This run uses the IHP SG13G2 PDK with a modified .lib file. The gates' delay, capacitance and power values were changed, so the results differ from those of the original IHP SG13G2. The other PDK files (.lef, .gds, wire RC) are unchanged.

--- src/rtl/alu_sequencer_if.sv ---
// Interface between the alu_sequencer and its host/ALU environment.
// The master side loads the program, starts runs and supplies the ALU result; the slave side is the sequencer.
interface alu_sequencer_if #(
  parameter int AW     = 4,
  parameter int DATA_W = 4
);
  logic              prog_we;
  logic [AW-1:0]     prog_addr;
  logic [10:0]       prog_data;
  logic [AW:0]       prog_len;
  logic              start;
  logic [DATA_W-1:0] alu_a;
  logic [DATA_W-1:0] alu_b;
  logic [1:0]        alu_ctrl;
  logic [DATA_W-1:0] alu_result;
  logic [DATA_W-1:0] acc_out;
  logic              result_valid;
  logic              busy;
  logic              done;
  logic [AW-1:0]     pc_out;

  modport master (
    output prog_we, prog_addr, prog_data, prog_len, start, alu_result,
    input  alu_a, alu_b, alu_ctrl, acc_out, result_valid, busy, done, pc_out
  );

  modport slave (
    input  prog_we, prog_addr, prog_data, prog_len, start, alu_result,
    output alu_a, alu_b, alu_ctrl, acc_out, result_valid, busy, done, pc_out
  );
endinterface

--- src/rtl/alu_sequencer.sv ---
// Runs a small loadable program of 4-bit ALU instructions, two cycles per instruction,
// chaining results through an accumulator.
//
// state   | meaning
// IDLE    | waiting for start; program memory writable
// ISSUE   | drive A/B/ctrl from mem[pc] (A may come from the accumulator)
// CAPTURE | latch ALU result into acc_out, advance pc or finish
// DONE    | one-cycle done pulse, then back to IDLE
module alu_sequencer #(
  parameter int DEPTH  = 16,
  parameter int AW     = 4,
  parameter int DATA_W = 4
) (
  input logic            clk,
  input logic            rst,
  alu_sequencer_if.slave bus
);

  typedef enum logic [1:0] {IDLE, ISSUE, CAPTURE, DONE} state_t;

  localparam logic [AW:0] DEPTH_L = (AW + 1)'(DEPTH);

  state_t            state;
  logic [10:0]       mem [DEPTH];
  logic [AW-1:0]     pc;
  logic [AW:0]       len;
  logic [AW:0]       eff_len;
  logic [10:0]       instr;
  logic [DATA_W-1:0] alu_a_q, alu_b_q, acc_q;
  logic [1:0]        alu_ctrl_q;
  logic              result_valid_q, busy_q, done_q;

  assign instr   = mem[pc];
  assign eff_len = (bus.prog_len > DEPTH_L) ? DEPTH_L : bus.prog_len;

  // Program memory has no reset; writes only land while the sequencer is idle.
  always_ff @(posedge clk) begin
    if (!rst && bus.prog_we && state == IDLE)
      mem[bus.prog_addr] <= bus.prog_data;
  end

  always_ff @(posedge clk) begin
    if (rst) begin
      state          <= IDLE;
      pc             <= '0;
      len            <= '0;
      alu_a_q        <= '0;
      alu_b_q        <= '0;
      alu_ctrl_q     <= '0;
      acc_q          <= '0;
      result_valid_q <= 1'b0;
      busy_q         <= 1'b0;
      done_q         <= 1'b0;
    end else begin
      result_valid_q <= 1'b0;
      done_q         <= 1'b0;
      case (state)
        IDLE: begin
          if (bus.start) begin
            pc     <= '0;
            len    <= eff_len;
            busy_q <= 1'b1;
            if (eff_len == '0) begin
              state  <= DONE;
              done_q <= 1'b1;
            end else begin
              state <= ISSUE;
            end
          end
        end
        ISSUE: begin
          alu_ctrl_q <= instr[9:8];
          alu_b_q    <= instr[3:0];
          alu_a_q    <= instr[10] ? acc_q : instr[7:4];
          state      <= CAPTURE;
        end
        CAPTURE: begin
          acc_q          <= bus.alu_result;
          result_valid_q <= 1'b1;
          // len is at least 1 here, so len-1 cannot underflow.
          if ({1'b0, pc} == len - (AW + 1)'(1)) begin
            state  <= DONE;
            done_q <= 1'b1;
          end else begin
            pc    <= pc + 1'b1;
            state <= ISSUE;
          end
        end
        DONE: begin
          busy_q <= 1'b0;
          state  <= IDLE;
        end
        default: state <= IDLE;
      endcase
    end
  end

  assign bus.alu_a        = alu_a_q;
  assign bus.alu_b        = alu_b_q;
  assign bus.alu_ctrl     = alu_ctrl_q;
  assign bus.acc_out      = acc_q;
  assign bus.result_valid = result_valid_q;
  assign bus.busy         = busy_q;
  assign bus.done         = done_q;
  assign bus.pc_out       = pc;

endmodule

--- src/flat_wrapper.sv ---
// flat-port wrapper written by rule: the top's interface ports become plain ports
module alu_sequencer_flat 
#(
  parameter int DEPTH  = 16,
  parameter int AW     = 4,
  parameter int DATA_W = 4
)
  (clk, rst, bus_prog_we, bus_prog_addr, bus_prog_data, bus_prog_len, bus_start, bus_alu_result, bus_alu_a, bus_alu_b, bus_alu_ctrl, bus_acc_out, bus_result_valid, bus_busy, bus_done, bus_pc_out);
  alu_sequencer_if #(.AW(AW), .DATA_W(DATA_W)) bus_i ();
  input logic clk;
  input logic rst;
  input wire logic [$bits(bus_i.prog_we)-1:0] bus_prog_we;
  input wire logic [$bits(bus_i.prog_addr)-1:0] bus_prog_addr;
  input wire logic [$bits(bus_i.prog_data)-1:0] bus_prog_data;
  input wire logic [$bits(bus_i.prog_len)-1:0] bus_prog_len;
  input wire logic [$bits(bus_i.start)-1:0] bus_start;
  input wire logic [$bits(bus_i.alu_result)-1:0] bus_alu_result;
  output wire logic [$bits(bus_i.alu_a)-1:0] bus_alu_a;
  output wire logic [$bits(bus_i.alu_b)-1:0] bus_alu_b;
  output wire logic [$bits(bus_i.alu_ctrl)-1:0] bus_alu_ctrl;
  output wire logic [$bits(bus_i.acc_out)-1:0] bus_acc_out;
  output wire logic [$bits(bus_i.result_valid)-1:0] bus_result_valid;
  output wire logic [$bits(bus_i.busy)-1:0] bus_busy;
  output wire logic [$bits(bus_i.done)-1:0] bus_done;
  output wire logic [$bits(bus_i.pc_out)-1:0] bus_pc_out;
  assign bus_i.prog_we = bus_prog_we;
  assign bus_i.prog_addr = bus_prog_addr;
  assign bus_i.prog_data = bus_prog_data;
  assign bus_i.prog_len = bus_prog_len;
  assign bus_i.start = bus_start;
  assign bus_i.alu_result = bus_alu_result;
  assign bus_alu_a = bus_i.alu_a;
  assign bus_alu_b = bus_i.alu_b;
  assign bus_alu_ctrl = bus_i.alu_ctrl;
  assign bus_acc_out = bus_i.acc_out;
  assign bus_result_valid = bus_i.result_valid;
  assign bus_busy = bus_i.busy;
  assign bus_done = bus_i.done;
  assign bus_pc_out = bus_i.pc_out;
  alu_sequencer #(.DEPTH(DEPTH), .AW(AW), .DATA_W(DATA_W)) u_core (.clk(clk), .rst(rst), .bus(bus_i));
endmodule
--- config.mk ---
export PLATFORM = ihp-sg13g2
export DESIGN_NAME = alu_sequencer_flat
export DESIGN_NICKNAME = d
export VERILOG_FILES = /design/src/rtl/alu_sequencer_if.sv /design/src/rtl/alu_sequencer.sv /design/src/flat_wrapper.sv
export SDC_FILE = /design/constraint.sdc
export NUM_CORES = 1
export LEC_CHECK = 0
export ABC_AREA = 1
export BUFFER_PORTS_ARGS = -buffer_cell sg13g2_buf_2
export CAP_MARGIN = 20
export CELL_PAD_IN_SITES_DETAIL_PLACEMENT = 2
export CELL_PAD_IN_SITES_GLOBAL_PLACEMENT = 2
export CORE_MARGIN = 35
export CORE_UTILIZATION = 35
export CTS_BUF_LIST = sg13g2_buf_16
export DETAILED_ROUTE_END_ITERATION = 6
export LIB_FILES = /design/modified/sg13g2_stdcell_typ_1p20V_25C.lib
export PLACE_DENSITY = 0.69
export SYNTH_ARGS = -nofsm -noshare
export SYNTH_HDL_FRONTEND = slang
export SYNTH_SLANG_ARGS = --single-unit
--- constraint.sdc ---
create_clock -name clk -period 1.95 [get_ports clk]
set_input_delay 0.39 -clock clk [delete_from_list [all_inputs] [get_ports clk]]
set_output_delay 0.39 -clock clk [all_outputs]
set_load 0.03 [all_outputs]
--- ihp-sg13g2_excerpts/config.mk ---
# Excerpt of ihp-sg13g2/config.mk
# The design's config.mk overrides what is set with ?=.
export DONT_USE_CELLS += \
sg13g2_lgcp_1 \
sg13g2_sighold \
sg13g2_slgcp_1 \
sg13g2_dfrbp_2
export IO_PLACER_V ?= Metal2
export IO_PLACER_H ?= Metal3
export MIN_ROUTING_LAYER    ?= Metal2
export MAX_ROUTING_LAYER    ?= Metal5
--- ihp-sg13g2_excerpts/tech.lef ---
# Excerpt of ihp-sg13g2/lef/sg13g2_tech.lef
LAYER Metal1
  TYPE ROUTING ;
  DIRECTION HORIZONTAL ;
  PITCH 0.42 ;
  WIDTH 0.16 ;
END Metal1
LAYER Metal2
  TYPE ROUTING ;
  DIRECTION VERTICAL ;
  PITCH 0.48 ;
  WIDTH 0.20 ;
END Metal2
LAYER Metal3
  TYPE ROUTING ;
  DIRECTION HORIZONTAL ;
  PITCH 0.42 ;
  WIDTH 0.20 ;
END Metal3
LAYER Metal4
  TYPE ROUTING ;
  DIRECTION VERTICAL ;
  PITCH 0.48 ;
  WIDTH 0.20 ;
END Metal4
LAYER Metal5
  TYPE ROUTING ;
  DIRECTION HORIZONTAL ;
  PITCH 0.42 ;
  WIDTH 0.20 ;
END Metal5
# Excerpt of ihp-sg13g2/lef/sg13g2_stdcell.lef
SITE CoreSite
  CLASS CORE ;
  SIZE 0.48 BY 3.78 ;
END CoreSite
--- ihp-sg13g2_excerpts/setRC.tcl ---
# Excerpt of ihp-sg13g2/setRC.tcl
# kohm/um and pF/um, for estimates until the routed wires are extracted.
set_layer_rc -layer Metal2 -resistance 2.53519E-03 -capacitance 1.69121E-04
set_layer_rc -layer Metal3 -resistance 1.54329E-03 -capacitance 1.82832E-04
set_layer_rc -layer Metal4 -resistance 6.31424E-04 -capacitance 1.66454E-04
set_layer_rc -layer Metal5 -resistance 6.84051E-04 -capacitance 8.57431E-05
set_wire_rc -signal -resistance 2.07259E-03 -capacitance 1.73072E-04
set_wire_rc -clock -resistance 2.48603E-03 -capacitance 1.44812E-04
--- ihp-sg13g2_excerpts/modified/cells.lib ---
/* Modified .lib (not the original IHP SG13G2 values) */
/* Excerpt of the modified library that the flow read. It holds, for a selection of cell families,
   the type with the most instances after synthesis of the first run. Some cells of the worst setup
   path after synthesis of the first run are included. Some of that path's arcs have their delay
   table, with only the index points near the path's slews and loads. The other tables are samples,
   cut to their first index points. Other cells, attributes and tables are omitted. */
/* /design/modified/sg13g2_stdcell_typ_1p20V_25C.lib (modified) */
library (sg13g2_stdcell_typ_1p20V_25C) {
  delay_model : table_lookup;
  capacitive_load_unit (1,pf);
  leakage_power_unit : "1pW";
  time_unit : "1ns";
  voltage_unit : "1V";
  nom_voltage : 1.2;
  power_lut_template (POWER_7x7ds1) {
    variable_1 : input_transition_time;
    variable_2 : total_output_net_capacitance;
  }
  lu_table_template (TIMING_DELAY_7x7ds1) {
    variable_1 : input_net_transition;
    variable_2 : total_output_net_capacitance;
  }
  power_lut_template (passive_POWER_7x1ds1) {
    variable_1 : input_transition_time;
  }
  cell (sg13g2_a21oi_1) {
    area : 9.072;
    cell_leakage_power : 124.78;
    pin (Y) {
      direction : "output";
      function : "!((A1*A2)+B1)";
      timing () {
        related_pin : "A1";
        timing_sense : negative_unate;
        timing_type : combinational;
        cell_rise (TIMING_DELAY_7x7ds1) {
          index_1 ("0.0186, 0.0966");
          index_2 ("0.001, 0.0234");
          values ( \
            "0.0708344, 0.269842", \
            "0.109698, 0.318855" \
          );
        }
      }
    }
    pin (A1) {
      direction : "input";
      capacitance : 0.00298378;
    }
    pin (A2) {
      direction : "input";
      capacitance : 0.003019;
    }
    pin (B1) {
      direction : "input";
      capacitance : 0.00284951;
    }
  }
  cell (sg13g2_and2_1) {
    area : 9.072;
    cell_leakage_power : 222.928;
    pin (X) {
      direction : "output";
      function : "(A*B)";
      timing () {
        related_pin : "A";
        timing_sense : positive_unate;
        timing_type : combinational;
        cell_rise (TIMING_DELAY_7x7ds1) {
          index_1 ("0.0186, 0.0966, 0.174");
          index_2 ("0.001, 0.0234, 0.039");
          values ( \
            "0.0616567, 0.125626, 0.16627", \
            "0.0915931, 0.156468, 0.197041", \
            "0.111238, 0.176881, 0.217665" \
          );
        }
      }
    }
    pin (A) {
      direction : "input";
      capacitance : 0.00277139;
    }
    pin (B) {
      direction : "input";
      capacitance : 0.00276437;
    }
  }
  cell (sg13g2_buf_8) {
    area : 23.5872;
    cell_leakage_power : 817.374;
    pin (X) {
      direction : "output";
      function : "A";
      timing () {
        related_pin : "A";
        timing_sense : positive_unate;
        timing_type : combinational;
        cell_fall (TIMING_DELAY_7x7ds1) {
          index_1 ("0.0186, 0.0966, 0.174");
          index_2 ("0.001, 0.1872");
          values ( \
            "0.105909, 0.216021", \
            "0.168333, 0.280478", \
            "0.209894, 0.325675" \
          );
        }
      }
    }
    pin (A) {
      direction : "input";
      capacitance : 0.00805183;
    }
  }
  cell (sg13g2_dfrbpq_1) {
    area : 48.9888;
    cell_leakage_power : 760.669;
    pin (Q) {
      direction : "output";
      function : "IQ";
      timing () {
        related_pin : "CLK";
        timing_sense : non_unate;
        timing_type : rising_edge;
        cell_fall (TIMING_DELAY_7x7ds1) {
          index_1 ("0.0186, 0.0966");
          index_2 ("0.001, 0.0234");
          values ( \
            "0.183599, 0.24885", \
            "0.228354, 0.293755" \
          );
        }
      }
    }
    pin (CLK) {
      direction : "input";
      capacitance : 0.00285277;
      internal_power () {
        rise_power (passive_POWER_7x1ds1) {
          index_1 ("0.0186, 0.0966");
          values ( \
            "0.0119305, 0.0115133" \
          );
        }
      }
    }
    pin (D) {
      direction : "input";
      capacitance : 0.00146221;
    }
    pin (RESET_B) {
      direction : "input";
      capacitance : 0.00523926;
    }
    ff (IQ,IQN) {
      clear : "RESET_B'";
      clocked_on : "CLK";
      next_state : "D";
    }
  }
  cell (sg13g2_inv_1) {
    area : 5.4432;
    cell_leakage_power : 93.8748;
    pin (Y) {
      direction : "output";
      function : "!(A)";
      timing () {
        related_pin : "A";
        timing_sense : negative_unate;
        timing_type : combinational;
        cell_rise (TIMING_DELAY_7x7ds1) {
          index_1 ("0.0186, 0.0966");
          index_2 ("0.001, 0.0234");
          values ( \
            "0.0302301, 0.124798", \
            "0.0585551, 0.187247" \
          );
        }
      }
    }
    pin (A) {
      direction : "input";
      capacitance : 0.00309685;
    }
  }
  cell (sg13g2_nand2_1) {
    area : 7.2576;
    cell_leakage_power : 78.8082;
    pin (Y) {
      direction : "output";
      function : "!(A*B)";
      timing () {
        related_pin : "A";
        timing_sense : negative_unate;
        timing_type : combinational;
        cell_fall (TIMING_DELAY_7x7ds1) {
          index_1 ("0.0186, 0.0966");
          index_2 ("0.001, 0.0234");
          values ( \
            "0.0349732, 0.144005", \
            "0.0614002, 0.192095" \
          );
        }
      }
      internal_power () {
        related_pin : "B";
        rise_power (POWER_7x7ds1) {
          index_1 ("0.0186, 0.0966");
          index_2 ("0.001, 0.0234, 0.039");
          values ( \
            "0.00153452, 0.00165058, 0.00163117", \
            "0.00141451, 0.0015435, 0.00154758" \
          );
        }
      }
    }
    pin (A) {
      direction : "input";
      capacitance : 0.00279935;
    }
    pin (B) {
      direction : "input";
      capacitance : 0.00288878;
    }
  }
  cell (sg13g2_nor2_1) {
    area : 7.2576;
    cell_leakage_power : 81.265;
    pin (Y) {
      direction : "output";
      function : "!(A+B)";
      timing () {
        related_pin : "B";
        timing_sense : negative_unate;
        timing_type : combinational;
        cell_fall (TIMING_DELAY_7x7ds1) {
          index_1 ("0.0186, 0.0966");
          index_2 ("0.001, 0.0234, 0.039");
          values ( \
            "0.0256683, 0.0862765, 0.126607", \
            "0.0505399, 0.140144, 0.183913" \
          );
        }
      }
    }
    pin (A) {
      direction : "input";
      capacitance : 0.00331434;
    }
    pin (B) {
      direction : "input";
      capacitance : 0.00318178;
    }
  }
  cell (sg13g2_o21ai_1) {
    area : 9.072;
    cell_leakage_power : 130.439;
    pin (Y) {
      direction : "output";
      function : "!((A1+A2)*B1)";
      timing () {
        related_pin : "A2";
        timing_sense : negative_unate;
        timing_type : combinational;
        cell_rise (TIMING_DELAY_7x7ds1) {
          index_1 ("0.0186, 0.0966");
          index_2 ("0.001, 0.0234, 0.039");
          values ( \
            "0.0567293, 0.209873, 0.314024", \
            "0.0852605, 0.244432, 0.348925" \
          );
        }
      }
      internal_power () {
        related_pin : "B1";
        rise_power (POWER_7x7ds1) {
          index_1 ("0.0186, 0.0966");
          index_2 ("0.001, 0.0234");
          values ( \
            "0.001519, 0.00197964", \
            "0.00138144, 0.00176794" \
          );
        }
      }
    }
    pin (A1) {
      direction : "input";
      capacitance : 0.00323669;
    }
    pin (A2) {
      direction : "input";
      capacitance : 0.00320698;
    }
    pin (B1) {
      direction : "input";
      capacitance : 0.00308124;
    }
  }
  cell (sg13g2_tiehi) {
    area : 7.2576;
    cell_leakage_power : 63.8727;
    pin (L_HI) {
      direction : "output";
      function : "1";
    }
  }
  cell (sg13g2_xnor2_1) {
    area : 14.5152;
    cell_leakage_power : 276.569;
    pin (Y) {
      direction : "output";
      function : "!(A^B)";
      timing () {
        related_pin : "A";
        timing_sense : non_unate;
        timing_type : combinational;
        cell_rise (TIMING_DELAY_7x7ds1) {
          index_1 ("0.0186, 0.0966, 0.174");
          index_2 ("0.001, 0.0234");
          values ( \
            "0.056028, 0.192007", \
            "0.0843959, 0.22514", \
            "0.102019, 0.253758" \
          );
        }
      }
    }
    pin (A) {
      direction : "input";
      capacitance : 0.00562179;
    }
    pin (B) {
      direction : "input";
      capacitance : 0.00508831;
    }
  }
}
(results with the modified .lib)
Yosys cells after proc, flatten, opt, wreduce, memory -nomap -nowiden. Memory sizes are Yosys's and may differ from the RTL's. A register that Yosys moved wholly into a read port is not among the register bits. Cells that the tools add are included.

Output and inout bits: 21. Latch bits: 0. RAM bits: 176. Memories kept: 1. Input port bits: 28. Word-level logic and storage cells: 50. Flip-flop bits (word level): 28. ROM bits: 0.

Memories: u_core.mem (depth 16, bits a word 11, rd ports 1, clocked after Yosys merged registers in 1, wr ports 1, line alu_sequencer.sv:24) `logic [10:0] mem [DEPTH];`.

Equality and inequality tests: 6. Divide/modulo/power cells: 0. Bitwise operators: 0. Reductions and logical operators: 10. Shifts and indexed selects: 0. $lt $le $gt $ge: 1. Multiply operators: 0. $add $sub $neg: 2. Multiplexer cells: 20.

Operators with widths (number): $mux 4 (5); $pmux 2 s4 (1); $pmux 4 s2 (1); $mux 1 (7); $mux 2 (3); $eq 4x5->1 (1); $gt 5x5->1 const B (1); $logic_not 5->1 (1); $mux 5 (1); $sub 5x1->5 const B (1); $add 4x1->4 const B (1); $eq 2x2->1 const B (2); $ne 2x2->1 const B (2); $pmux 1 s2 (2); $reduce_and 2->1 (2); $reduce_bool 2->1 (2); $reduce_and 3->1 (1); $eq 2x1->1 const B (1); $logic_and 1x1->1 (2); $logic_not 2->1 (1); $logic_not 1->1 (1).

Depth between registers and ports, before layout. Gate-level depths: netlist of the first run.

Depth in word-level cells: 6. Depth in mapped cells: 14. Depth with buffers taken out: 12.

Least setup slack after synthesis of the first run. No wires, ideal clock.

Kind: register to register. Start: register with a tool-made name. End: register u_core.alu_b_q[0], in the netlist u_core.bus.alu_b[0]. Path slack: 467 ps. Required time: 1805 ps. Cell stages (with the launch flop): 11. Setup time: 145 ps. Arrival time: 1338 ps. Period minus slack after synthesis: 1483 ps. Cells stage by stage: dfrbpq_1 buf_16 buf_16 buf_16 buf_8 a21oi_1 a22oi_1 o21ai_1 nand2_1 a21oi_1 nor2_1.

RTL lines: to (signal assigned) (line alu_sequencer.sv:73) `alu_b_q <= instr[3:0];`; to (decl) (line alu_sequencer.sv:29) `logic [DATA_W-1:0] alu_a_q, alu_b_q, acc_q;`.

Use of the excerpt's cells after synthesis of the first run.
Instances and area: o21ai_1 (number 281, total area 2549.2 sq um); nand2_1 (number 271, total area 1966.8 sq um); dfrbpq_1 (number 208, total area 10189.7 sq um); inv_1 (number 78, total area 424.6 sq um); nor2_1 (number 52, total area 377.4 sq um); buf_8 (number 51, total area 1202.9 sq um); a21oi_1 (number 42, total area 381.0 sq um); and2_1 (number 13, total area 117.9 sq um); xnor2_1 (number 1, total area 14.5 sq um); tiehi (number 1, total area 7.3 sq um); types not in the excerpt (18) (number 199, total area 2117.1 sq um); total (number 1197, total area 19348.5 sq um).

Slew, load and delay along the worst setup path after synthesis of the first run. No wires, ideal clock.

Kind: register to register. Clock arrival at the launching flip-flop: 0.0000 ns.

Arc by arc: dfrbpq_1 (arc CLK->Q, transitions rise->fall, slew at the input 0.0000 ns, fanout 1, load 0.0158 pF, arc delay 0.2159 ns, output arrival 0.2159 ns); buf_16 (arc A->X, transitions fall->fall, slew at the input 0.0676 ns, fanout 3, load 0.0356 pF, arc delay 0.1556 ns, output arrival 0.3715 ns); buf_16 (arc A->X, transitions fall->fall, slew at the input 0.0407 ns, fanout 10, load 0.0754 pF, arc delay 0.1461 ns, output arrival 0.5176 ns); buf_16 (arc A->X, transitions fall->fall, slew at the input 0.0514 ns, fanout 10, load 0.0359 pF, arc delay 0.1427 ns, output arrival 0.6603 ns); buf_8 (arc A->X, transitions fall->fall, slew at the input 0.0399 ns, fanout 10, load 0.0294 pF, arc delay 0.1399 ns, output arrival 0.8001 ns); a21oi_1 (arc A1->Y, transitions fall->rise, slew at the input 0.0458 ns, fanout 1, load 0.0030 pF, arc delay 0.1029 ns, output arrival 0.9030 ns); a22oi_1 (arc A1->Y, transitions rise->fall, slew at the input 0.0898 ns, fanout 1, load 0.0030 pF, arc delay 0.1250 ns, output arrival 1.0281 ns); o21ai_1 (arc A2->Y, transitions fall->rise, slew at the input 0.0872 ns, fanout 1, load 0.0028 pF, arc delay 0.0948 ns, output arrival 1.1229 ns); nand2_1 (arc A->Y, transitions rise->fall, slew at the input 0.0724 ns, fanout 1, load 0.0028 pF, arc delay 0.0630 ns, output arrival 1.1860 ns); a21oi_1 (arc B1->Y, transitions fall->rise, slew at the input 0.0449 ns, fanout 1, load 0.0033 pF, arc delay 0.1015 ns, output arrival 1.2874 ns); nor2_1 (arc B->Y, transitions rise->fall, slew at the input 0.0912 ns, fanout 1, load 0.0015 pF, arc delay 0.0507 ns, output arrival 1.3381 ns).

Arrival time: 1.3381 ns. Required time: 1.8048 ns. Path slack: 0.4666 ns.

(results with the modified .lib)
==> results.py, run 1 <==
metrics = {
    "critical_path": {
        "critical_path_cell_count": 13,
        "crit_type": "register to register",
        "critical_path.endpoint_type": "register",
        "crit_slowest_cell": "sg13g2_dfrbpq_2",
        "setup.worst_path.start_class": "register",
        "worstPathMaxFanout": 8,
        "crit_path_max_incr_delay_ns": 0.25,
        "worstPathRequired_ns": 2.26,
        "worst_ep_arrival_time_ns": 2.18,
        "path_cells": "buf_8, buf_8, buf_8, nor2_1, nor2_1, nand2_1, nand3_1, nand3_1, nand2_2, nand2_1, nor2b_1, nor2b_1, nor2_1",
        "cp_top_family": "simple AND/OR/NAND/NOR gates",
        "r2r.worst_path.cells": 13,
        "path_buf_inv": 3,
    },
    "sta": {
        "slew_headroom": 0.843,
        "finalCritPeriodShare": 0.959,
        "setup_viol": 0,
        "worst-slew-pin-transition_ns": 0.394,
        "drv_fanout": 0,
        "max_freq_mhz": 534,
        "timing.clock.skew_ns": 0.00925,
        "finalWorstSetupSlack_ns": 0.0790,
        "finalCriticalPeriod_ns": 1.87,
        "finalMaxSlewViolations": 0,
        "setup_repair_after_global_routing_missed_its_margin": "true",
        "hold_viol": 0,
    },
    "placement": {
        "pre_cts_ws_ns": -0.501,
        "dp_hpwl_um": 35200,
        "place_area_sq_um": 21500,
        "gp_routability_congestion": 0.482,
        "port_buffers": 48,
    },
    "pwr": {
        "power_density_nw_per_um2": 540,
        "power.clock.fraction": 0.331,
        "power_report.internal_total_w": 0.0104,
        "power.sequential.fraction": 0.590,
        "power_frac_comb": 0.080,
        "net-switching-power_w": 0.00216,
        "max-vdd-ir-drop_uv": 76600,
        "total_power_w": 0.0126,
        "power.static_leakage_nw": 2260,
        "netSwitchingFraction": 0.172,
    },
    "die": {
        "initial_core_util": 0.358,
        "io-pin-count": 49,
        "num_rows": 61,
        "tapcell.inserted": 0,
        "placeableCoreArea_sq_um": 54100,
        "die_w_um": 305,
        "dieHeight_um": 305,
        "die_area_sq_um": 93100,
    },
    "global_route": {
        "grt-ovfl-total": 0,
        "vias_in_the_first_global_route": 9406,
        "gr-usage-all-layers": 0.0624,
        "antenna_violations_before_repair": 0,
        "grt_first_pass_wirelength_um": 68100,
        "pin_count_of_the_biggest_net_entering_global_routing": 9,
    },
    "detailed_routing": {
        "routed_wire_length_per_instance_um": 28.8,
        "drt_first_iter_violations": 256,
        "num_vias": 8514,
        "route.final.wire_length_um": 45000,
        "remaining_design_rule_violation_count": 0,
        "vias_per_cell": 5.45,
        "detailedRoute.firstPassIterationCount": 4,
        "detail_route_antenna_nets": 0,
    },
    "final_layout": {
        "antenna_cells": 0,
        "layout_commonest_cell": "sg13g2_o21ai_1",
        "final_cell_mix": "281 x sg13g2_o21ai_1, 267 x sg13g2_nand2_1, 208 x sg13g2_tiehi",
        "postLayoutCellArea_sq_um": 23200,
        "drive_gt1_frac": 0.158,
        "flow.area_growth_from_synthesis_pct": 20.2,
        "finish.net_count": 1590,
    },
    "run": {
        "timing.max_cap.violations": 0,
    },
    "synth": {
        "synthSimpleGateAreaFrac": 0.205,
        "complex_gate_fraction_of_the_synthesized_area": 0.155,
        "synth_xor_xnor_area_share": 0.00150,
        "synthDistinctLibCells": 28,
        "synth_sequential_area_ratio": 0.527,
        "postSynthCellCount": 1197,
        "syn-mean-instance-area_sq_um": 16.2,
        "syn-cell-area_sq_um": 19300,
        "synth.yosys.warnings": 1,
        "muxShareOfSynthArea": 0,
        "synth-seq-cells": 208,
        "synth_comb_area_leader": "simple AND/OR/NAND/NOR gates",
    },
    "clocking": {
        "cts_tree": "done",
        "cts-htree-levels": 2,
        "clock_network_latency_to_the_later_pin_of_the_worst_skew_pair_ns": 0.46,
        "postCtsHoldBufs": 0,
        "cts-root-buf": "sg13g2_buf_16",
        "cts.sinks": 208,
        "max-clock-path-buffers": 3,
        "tritoncts.num_buffers": 31,
        "clk_pin_slew_worst_paths_ns": 0.04,
    },
    "worst_hold_path": {
        "timing.hold.worst.class": "input port to register",
        "hold_depth": 3,
    },
    "run_status": {
        "status": "completed",
    },
}
-- sequential cells by signal (all words and copies together) (netlist names), named ones only --
register                 cells
u_core.bus.acc_out           4
u_core.bus.alu_a             4
u_core.bus.alu_b             4
u_core.bus.alu_ctrl          2
u_core.bus.busy              1
u_core.bus.done              1
u_core.bus.pc_out            4
u_core.bus.result_valid      1
u_core.len                   5
u_core.mem                 176
u_core.state                 2
-- layer usage --
| metal | GRT usage | vias to the layer above | wire, um |
|---|---|---|---|
| Metal2 | 0.153 | 3884 | 24800 |
| Metal3 | 0.102 | 35 | 20000 |
| Metal4 | 0 | 2 | 180 |
| Metal1 | - | 4593 | - |
| Metal5 | 0 | - | 21 |
-- repair_timing --
item                                   in CTS  in global routing
setup buffers                               1                  6
resized for setup                          10                 19
setup endpoints to repair                   8                 58
endpoints found under the hold margin       0                  0
pin swaps                                   2                  7
-- cell usage after synthesis --
cell type        count  area [sq um]
sg13g2_o21ai_1     281          2550
sg13g2_nand2_1     271          1970
sg13g2_dfrbpq_1    208         10200
sg13g2_inv_1        78           425
sg13g2_nand2_2      53           577
sg13g2_nor2_1       52           377
sg13g2_buf_8        51          1200
sg13g2_nand3_1      47           426
sg13g2_a21oi_1      42           381
sg13g2_nand2b_1     19           172
sg13g2_buf_1        16           116
sg13g2_and2_1       13           118
sg13g2_nor2b_1      10          90.7
sg13g2_buf_4         9           131
sg13g2_nor2_2        9          98.0
sg13g2_nor3_1        8          72.6
sg13g2_a22oi_1       7          75.9
sg13g2_buf_2         5          45.4
sg13g2_buf_16        4           181
sg13g2_inv_2         3          21.8
sg13g2_nand4_1       3          32.7
sg13g2_inv_4         2          21.8
sg13g2_and3_1        1          12.7
sg13g2_nor3_2        1          16.3
sg13g2_nor4_1        1          10.9
sg13g2_tiehi         1          7.26
sg13g2_xnor2_1       1          14.5
sg13g2_xor2_1        1          14.5
-- logic make-up (layout without fill, tap and decap cells) --
| logic type | Yosys count | count (layout) |
|---|---|---|
| AO/OA/AOI/OAI | 330 | 330 |
| flip-flops | 208 | 208 |
| buffers and inverters | 168 | 326 |
| XOR/XNOR | 2 | 2 |
| other | 1 | 208 |
| AND/OR/NAND/NOR | 488 | 488 |
-- through the flow --
stage / hold slack [ns] / util / std cells / TNS (ns)
finish: 0.223 / 0.430 / 1562 / 0
global placement: 0.323 / 0.398 / 1521 / -5.93
floorplan: 0.310 / - / 1404 / 0
detailed placement: 0.329 / 0.398 / 1522 / -14.79
CTS: 0.161 / 0.427 / 1556 / 0
global route: 0.170 / 0.430 / 1562 / -0.330
-- final timing paths --
check / start / end / slack (ns)
setup / recovery: register / u_core.bus.alu_a[1]$_SDFFE_PP0P_ / 0.08
hold / removal: bus_alu_result[2] / u_core.bus.acc_out[2]$_SDFFE_PP0P_ / 0.22
setup reg to reg: register / u_core.bus.alu_a[1]$_SDFFE_PP0P_ / 0.08
hold reg to reg: u_core.mem[3][4]$_DFFE_PP_ / u_core.mem[3][4]$_DFFE_PP_ / 0.34
-- power by group through the flow --
stage / clock network (W) / logic [W] / registers [W]
4_1_cts: 0.00421 / 0.00100 / 0.00741
3_3_place_gp: 0 / 0.000946 / 0.00749
2_1_floorplan: 0 / 0.000664 / 0.00742
6_report: 0.00416 / 0.00100 / 0.00741
3_5_place_dp: 0 / 0.000991 / 0.00750
5_1_grt: 0.00436 / 0.00116 / 0.00746
-- worst min-delay path: stages --
cell            delay (ns)
sg13g2_buf_2          0.10
sg13g2_o21ai_1        0.09
sg13g2_a21oi_1        0.05
-- final cells by class --
class                      count  area [sq um]
clock buffer                  33          1500
fill                        3637         30900
inverter                      83           472
multi-input combinational    820          7030
sequential                   208         10200
tie                          208          1510
timing repair buffer         210          2550
Power figures use the tool's default switching activity.
==> run 2, diff against run 1 <==
ABC_AREA = 0   (was 1)
PLACE_DENSITY = 0.62   (was 0.69)
(results with the modified .lib)
==> run 2 against run 1 <==
Against the previous run: sequential share of layout area up 2.6 points; count of clock-buffer cells in the layout unchanged; critical path depth down 6; clock power about the same; routed wire length down 13%; global-route usage down 0.40 points; total power down 0.45%; combinational power about the same; synthesized cell count down 42%; critical path type unchanged; critical endpoint is now u_core.bus.alu_ctrl[0]$_SDFFE_PP0P_; largest cell class unchanged; highest routed layer is now Metal4.
==> results.py, run 2 <==
metrics = {
    "run_status": {
        "status": "completed",
    },
    "pwr": {
        "max-vdd-ir-drop_uv": 8160,
        "netSwitchingFraction": 0.148,
        "power_frac_comb": 0.079,
        "net-switching-power_w": 0.00185,
        "power.clock.fraction": 0.331,
        "power.static_leakage_nw": 2100,
        "power.sequential.fraction": 0.590,
        "power_density_nw_per_um2": 570,
        "power_report.internal_total_w": 0.0107,
    },
    "global_route": {
        "grt_first_pass_wirelength_um": 58300,
        "grt_metal4_use": 0,
        "antenna_violations_before_repair": 0,
        "globalRoutemetal3Util": 0.101,
        "grt-ovfl-total": 0,
        "use_metal2": 0.136,
        "top_usage_layer": "Metal2",
        "gr-usage-all-layers": 0.0583,
        "vias_in_the_first_global_route": 7149,
        "pin_count_of_the_biggest_net_entering_global_routing": 9,
    },
    "sta": {
        "finalCritPeriodShare": 0.951,
        "slew_headroom": 0.809,
        "hold_viol": 0,
        "drv_fanout": 0,
        "timing.clock.skew_ns": 0.00638,
        "finalCriticalPeriod_ns": 1.85,
        "setup_viol": 0,
        "max_freq_mhz": 539,
        "setup_repair_after_global_routing_missed_its_margin": "true",
        "finalMaxSlewViolations": 0,
        "worst-slew-pin-transition_ns": 0.480,
        "fin_tns_setup_ns": 0,
    },
    "final_layout": {
        "flow.area_growth_from_synthesis_pct": 23.6,
        "top_regs": "u_core.mem: 176 flops, u_core.len: 5 flops",
        "number_of_flip_flops_under_the_largest_register_name": 176,
        "final_cell_mix": "208 x sg13g2_tiehi, 202 x sg13g2_dfrbpq_1, 186 x sg13g2_mux2_1",
        "antenna_cells": 0,
        "max_flop_register": "u_core.mem",
        "layout_commonest_cell": "sg13g2_tiehi",
        "utilization": 0.445,
        "finish.net_count": 1050,
        "drive_gt1_frac": 0.167,
        "num-fill-cells": 2960,
    },
    "critical_path": {
        "path_cells": "buf_8, buf_8, mux4_1, a22oi_1, a21oi_1, a21oi_1, nor2_1",
        "r2r-end": "u_core.bus.alu_ctrl[0]$_SDFFE_PP0P_",
        "crit_slowest_cell": "sg13g2_mux4_1",
        "crit_path_max_incr_delay_ns": 0.43,
        "critical_path.endpoint_type": "register",
        "worstPathRequired_ns": 2.24,
        "setup.worst_path.start_class": "register",
        "crit_type": "register to register",
        "worstPathMaxFanout": 8,
        "setup.worst_path.end": "u_core.bus.alu_ctrl[0]$_SDFFE_PP0P_",
        "worst_ep_arrival_time_ns": 2.15,
        "reg2reg_setup_slack_ns": 0.1,
        "r2r.worst_path.cells": 7,
    },
    "placement": {
        "dp_hpwl_um": 29700,
        "port_buffers": 48,
        "gp_routability_congestion": 0.502,
    },
    "die": {
        "placeableCoreArea_sq_um": 49400,
        "dieHeight_um": 295,
        "initial_core_util": 0.360,
        "io-pin-count": 49,
        "tapcell.inserted": 0,
        "die_w_um": 295,
        "die_area_sq_um": 87200,
        "num_rows": 58,
    },
    "synth": {
        "post-synth-top-area-cell": "sg13g2_dfrbpq_1",
        "ys.flop_type": "sg13g2_dfrbpq_1",
        "synth_top_cells_by_area": "sg13g2_dfrbpq_1 57%, sg13g2_mux2_1 19%, sg13g2_mux4_1 9.2%",
        "postSynthCellCount": 689,
        "synth.yosys.warnings": 1,
        "synth.cells.most_frequent": "208 x sg13g2_dfrbpq_1, 186 x sg13g2_mux2_1, 43 x sg13g2_mux4_1, 31 x sg13g2_buf_1",
        "syn-mean-instance-area_sq_um": 25.8,
        "netlist.area_leader.share": 0.574,
        "synthDistinctLibCells": 33,
        "synth_sequential_area_ratio": 0.574,
        "syn-cell-area_sq_um": 17800,
        "synth-seq-cells": 208,
        "synthMostInstantiatedCell": "sg13g2_dfrbpq_1",
    },
    "clocking": {
        "cts-root-buf": "sg13g2_buf_16",
        "tritoncts.num_buffers": 31,
        "cts_tree": "done",
        "postCtsHoldBufs": 0,
        "clk_pin_slew_worst_paths_ns": 0.05,
        "clock_network_latency_to_the_later_pin_of_the_worst_skew_pair_ns": 0.46,
        "max-clock-path-buffers": 3,
        "cts-htree-levels": 2,
        "cts.sinks": 208,
    },
    "detailed_routing": {
        "num_vias": 6081,
        "detailedRoute.firstPassIterationCount": 4,
        "route.final.wire_length_um": 39200,
        "detail_route_antenna_nets": 0,
        "remaining_design_rule_violation_count": 0,
        "vias_per_cell": 5.95,
        "routed_wire_length_per_instance_um": 38.3,
        "drt_first_iter_violations": 183,
    },
    "worst_hold_path": {
        "timing.hold.worst.class": "input port to register",
    },
    "run": {
        "timing.max_cap.violations": 0,
    },
}
==> run 2: cell types whose count changed after synthesis, sizes merged, moves of 19 or more <==
| cell | change |
|---|---|
| nand2 | -296 |
| o21ai | -261 |
| mux2 | +186 |
| inv | -70 |
| mux4 | +43 |
| nand3 | -41 |
| nor2 | -34 |
| buf | -19 |
==> run 2: power groups by stage <==
| stage | logic (W) | registers, W | clock network, W |
|---|---|---|---|
| 4_1_cts | 0.000977 | 0.00739 | 0.00418 |
| 2_1_floorplan | 0.000768 | 0.00738 | 0 |
| 3_3_place_gp | 0.000936 | 0.00745 | 0 |
| 3_5_place_dp | 0.000962 | 0.00748 | 0 |
| 5_1_grt | 0.00108 | 0.00743 | 0.00434 |
| 6_report | 0.000986 | 0.00738 | 0.00414 |
==> run 2: area by class of cell <==
cell class | count | area, sq um | share of cell area
flip-flops and latches | 208 | 10200 | 0.465
tie cells | 208 | 1510 | 0.0688
repair buffers | 159 | 1980 | 0.0902
inverters | 13 | 76.2 | 0.00347
clock buffers | 33 | 1500 | 0.0682
multi-input cells | 401 | 6690 | 0.305
==> run 2: routing by layer <==
layer | wire [um] | up-vias
Metal1 | - | 3173
Metal2 | 20700 | 2886
Metal4 | 174 | 0
Metal5 | 0 | -
Metal3 | 18300 | 22
==> run 2: how the worst min path moves through the flow <==
stage                                         endpoint                             start  slack, ns  cells after the start
finish              u_core.bus.acc_out[2]$_SDFFE_PP0P_                 bus_alu_result[2]       0.19                      3
CTS                 u_core.bus.acc_out[2]$_SDFFE_PP0P_                 bus_alu_result[2]       0.14                      3
global placement          u_core.bus.busy$_SDFFE_PP0P_      u_core.bus.busy$_SDFFE_PP0P_       0.40                      2
global route        u_core.bus.acc_out[2]$_SDFFE_PP0P_                 bus_alu_result[2]       0.15                      3
floorplan                   u_core.len[4]$_SDFFE_PP0P_        u_core.len[4]$_SDFFE_PP0P_       0.38                      2
detailed placement    u_core.bus.alu_b[2]$_SDFFE_PP0P_  u_core.bus.alu_b[2]$_SDFFE_PP0P_       0.40                      2
==> run 2: what timing repair did <==
item | in CTS | in global routing
cloned | 0 | 0
resized for setup | 8 | 28
setup buffers | 4 | 7
setup endpoints to repair | 9 | 109
pin swaps | 4 | 8
==> run 2: worst max-delay path: cells and delay by family (launching register included) <==
family / cells / cell delay, ns
simple gates: 1 / 0.06
flops: 1 / 0.29
mux: 1 / 0.43
buf+inv: 2 / 0.38
compound gates: 3 / 0.52
==> run 2: logic make-up after synthesis <==
logic type | count (synthesis) | synth area share
compound gates | 66 | 0.0366
simple gates | 103 | 0.0518
mux | 229 | 0.282
other cells | 1 | 0.000409
xor+xnor | 3 | 0.00245
flops | 208 | 0.574
buf+inv | 79 | 0.0524
==> run 2: stage by stage <==
stage | area [sq um] | setup slack, ns | total power, W | hold slack, ns | instances
2_1_floorplan | 19300 | 0.168 | 0.00814 | 0.378 | 896
3_3_place_gp | 20200 | -0.0470 | 0.00839 | 0.396 | 978
3_5_place_dp | 20200 | -0.161 | 0.00844 | 0.404 | 978
4_1_cts | 21800 | -0.00939 | 0.0126 | 0.143 | 1015
5_1_grt | 22000 | -0.0389 | 0.0128 | 0.147 | 1022
6_report | 22000 | 0.0956 | 0.0125 | 0.192 | 1022
==> run 3, diff against run 2 <==
==> constraint.sdc (replaced) <==
create_clock -name clk -period 1.95 [get_ports clk]
set_input_delay 0.2925 -clock clk [delete_from_list [all_inputs] [get_ports clk]]
set_output_delay 0.2925 -clock clk [all_outputs]
set_load 0.03 [all_outputs]
(results with the modified .lib)
==> run 3 against run 2 <==
Against the previous run: routed wire length is 0.18% higher; sequential power barely moved; flip-flop and latch count did not move; combinational power grew 0.6%; non-clock buffer count increased by 2; register-to-register slack got worse by 0.04 ns; global-route usage is 0.11 points lower; cell count increased by 0.29%; setup slack got worse by 0.038 ns; critical endpoint is now u_core.bus.alu_a[1]$_SDFFE_PP0P_.
==> results.py, run 3 (synthesized netlist as in run 2, its figures left out) <==
metrics = {
    "detailed_routing": {
        "num_vias": 6014,
        "route.final.wire_length_um": 39300,
        "routed_wire_length_per_instance_um": 38.3,
        "detailedRoute.firstPassIterationCount": 5,
        "vias_per_cell": 5.87,
        "metal3_wirelength_um": 18300,
        "metal4_wire_len_um": 216,
        "detail_route_antenna_nets": 0,
        "remaining_design_rule_violation_count": 0,
        "routed.top_layer": "Metal4",
        "metal2_length_um": 20800,
        "drt_first_iter_violations": 243,
    },
    "pwr": {
        "power_density_nw_per_um2": 569,
        "max-vdd-ir-drop_uv": 5640,
        "power.static_leakage_nw": 2100,
    },
    "die": {
        "die_w_um": 295,
        "initial_core_util": 0.360,
        "dieHeight_um": 295,
        "die_area_sq_um": 87200,
        "io-pin-count": 49,
        "tapcell.inserted": 0,
        "placeableCoreArea_sq_um": 49400,
        "num_rows": 58,
    },
    "final_layout": {
        "top_regs": "u_core.mem: 176 flops, u_core.len: 5 flops",
        "postLayoutCellArea_sq_um": 22000,
        "max_flop_register": "u_core.mem",
        "layout_commonest_cell": "sg13g2_tiehi",
        "flow.area_growth_from_synthesis_pct": 23.9,
        "number_of_cells_in_the_finished_layout_apart_from_fillers": 1025,
        "number_of_flip_flops_under_the_largest_register_name": 176,
        "finish.net_count": 1052,
        "final_cell_mix": "208 x sg13g2_tiehi, 204 x sg13g2_dfrbpq_1, 186 x sg13g2_mux2_1",
        "drive_gt1_frac": 0.158,
        "utilization": 0.446,
    },
    "sta": {
        "finalCriticalPeriod_ns": 1.89,
        "setup_repair_after_global_routing_missed_its_margin": "true",
        "finalCritPeriodShare": 0.971,
        "setup_viol": 0,
        "finalMaxSlewViolations": 0,
        "drv_fanout": 0,
        "slew_headroom": 0.782,
        "worst-slew-pin-transition_ns": 0.546,
        "timing.clock.skew_ns": 0.00988,
        "hold_viol": 0,
        "max_freq_mhz": 528,
        "finalWorstSetupSlack_ns": 0.0573,
    },
    "critical_path": {
        "path_cells": "buf_8, mux2_1, mux4_1, nand2b_1, nand3_1, nor2_2, a221oi_1",
        "worst_ep_arrival_time_ns": 2.14,
        "crit_type": "register to register",
        "r2r-end": "u_core.bus.alu_a[1]$_SDFFE_PP0P_",
        "worstPathMaxFanout": 5,
        "setup.worst_path.start_class": "register",
        "crit_slowest_cell": "sg13g2_mux4_1",
        "crit_path_max_incr_delay_ns": 0.37,
        "critical_path.endpoint_type": "register",
        "worstPathRequired_ns": 2.20,
        "reg2reg_setup_slack_ns": 0.06,
        "r2r.worst_path.cells": 7,
    },
    "clocking": {
        "tritoncts.num_buffers": 31,
        "clock_network_latency_to_the_later_pin_of_the_worst_skew_pair_ns": 0.46,
        "postCtsHoldBufs": 0,
        "cts-htree-levels": 2,
        "cts-root-buf": "sg13g2_buf_16",
        "clk_pin_slew_worst_paths_ns": 0.05,
        "cts_tree": "done",
        "max-clock-path-buffers": 3,
        "cts.sinks": 208,
    },
    "run_status": {
        "status": "completed",
    },
    "worst_hold_path": {
        "hold_end": "u_core.bus.acc_out[2]$_SDFFE_PP0P_",
        "min-delay-start": "bus_alu_result[2]",
        "timing.hold.worst.class": "input port to register",
        "hold_depth": 3,
    },
    "placement": {
        "place_area_sq_um": 20100,
        "place_inst": 971,
        "dp_hpwl_um": 29800,
        "gp_routability_congestion": 0.503,
        "pre_cts_ws_ns": -0.151,
        "port_buffers": 48,
    },
    "global_route": {
        "vias_in_the_first_global_route": 6830,
        "grt_first_pass_wirelength_um": 57000,
        "grt-ovfl-total": 0,
        "antenna_violations_before_repair": 1,
        "pin_count_of_the_biggest_net_entering_global_routing": 9,
        "gr-usage-all-layers": 0.0573,
    },
    "run": {
        "timing.max_cap.violations": 0,
    },
}
[run 3: worst max-delay path by stage]
stage                                       startpoint                          endpoint  slack (ns)  cells after the start
after floorplan                                    rst       u_core.mem[12][0]$_DFFE_PP_        0.27                      7
after global placement                        register  u_core.bus.alu_a[1]$_SDFFE_PP0P_       -0.05                      7
after detailed placement                      register  u_core.bus.alu_a[1]$_SDFFE_PP0P_       -0.15                      7
after CTS                                     register  u_core.bus.alu_a[1]$_SDFFE_PP0P_       0.005                      7
after global routing      u_core.state[0]$_SDFFE_PP0P_        u_core.mem[9][1]$_DFFE_PP_       -0.06                      7
final                                         register  u_core.bus.alu_a[1]$_SDFFE_PP0P_        0.06                      7
[run 3: final cells by class]
class	instances	area, sq um
Fill cell	2972	27400
Sequential cell	208	10200
Multi-Input combinational cell	401	6680
Timing Repair Buffer	161	2030
Tie cell	208	1510
Clock buffer	33	1500
Inverter	13	76.2
Antenna cell	1	5.44
[run 3: stage by stage]
step / TNS, ns / hold WS, ns / power, W
2_1_floorplan: 0 / 0.378 / 0.00814
3_3_place_gp: -0.208 / 0.391 / 0.00839
3_5_place_dp: -0.511 / 0.396 / 0.00845
4_1_cts: 0 / 0.0535 / 0.0126
5_1_grt: -0.592 / 0.0536 / 0.0129
6_report: 0 / 0.0994 / 0.0125
[run 3: timing repair]
| action | 4_1_cts | 5_1_grt |
|---|---|---|
| setup buffers | 2 | 18 |
| pin swaps | 1 | 8 |
| gates resized for setup | 6 | 23 |
| cloned | 0 | 0 |
| endpoints found under the setup margin | 7 | 91 |
[run 3: where the power goes]
part           switching [W]  internal, W  total (W)
Sequential          0.000234      0.00715    0.00739
Combinational       0.000347     0.000644   0.000992
Clock                0.00128      0.00286    0.00414
Total                0.00186       0.0107     0.0125
[run 3: critical path, delay by kind of cell, from the launching register on]
kind	cells	cell delay, ns
AOI/OAI and AO/OA	1	0.24
and+or+nand+nor	3	0.30
buffers and inverters	1	0.18
DFF	1	0.28
muxes	2	0.68
[run 3: layer usage]
layer,vias to the layer above,track usage
Metal1,3176,-
Metal2,2801,0.133
Metal3,37,0.0988
Metal4,0,0
Metal5,-,0
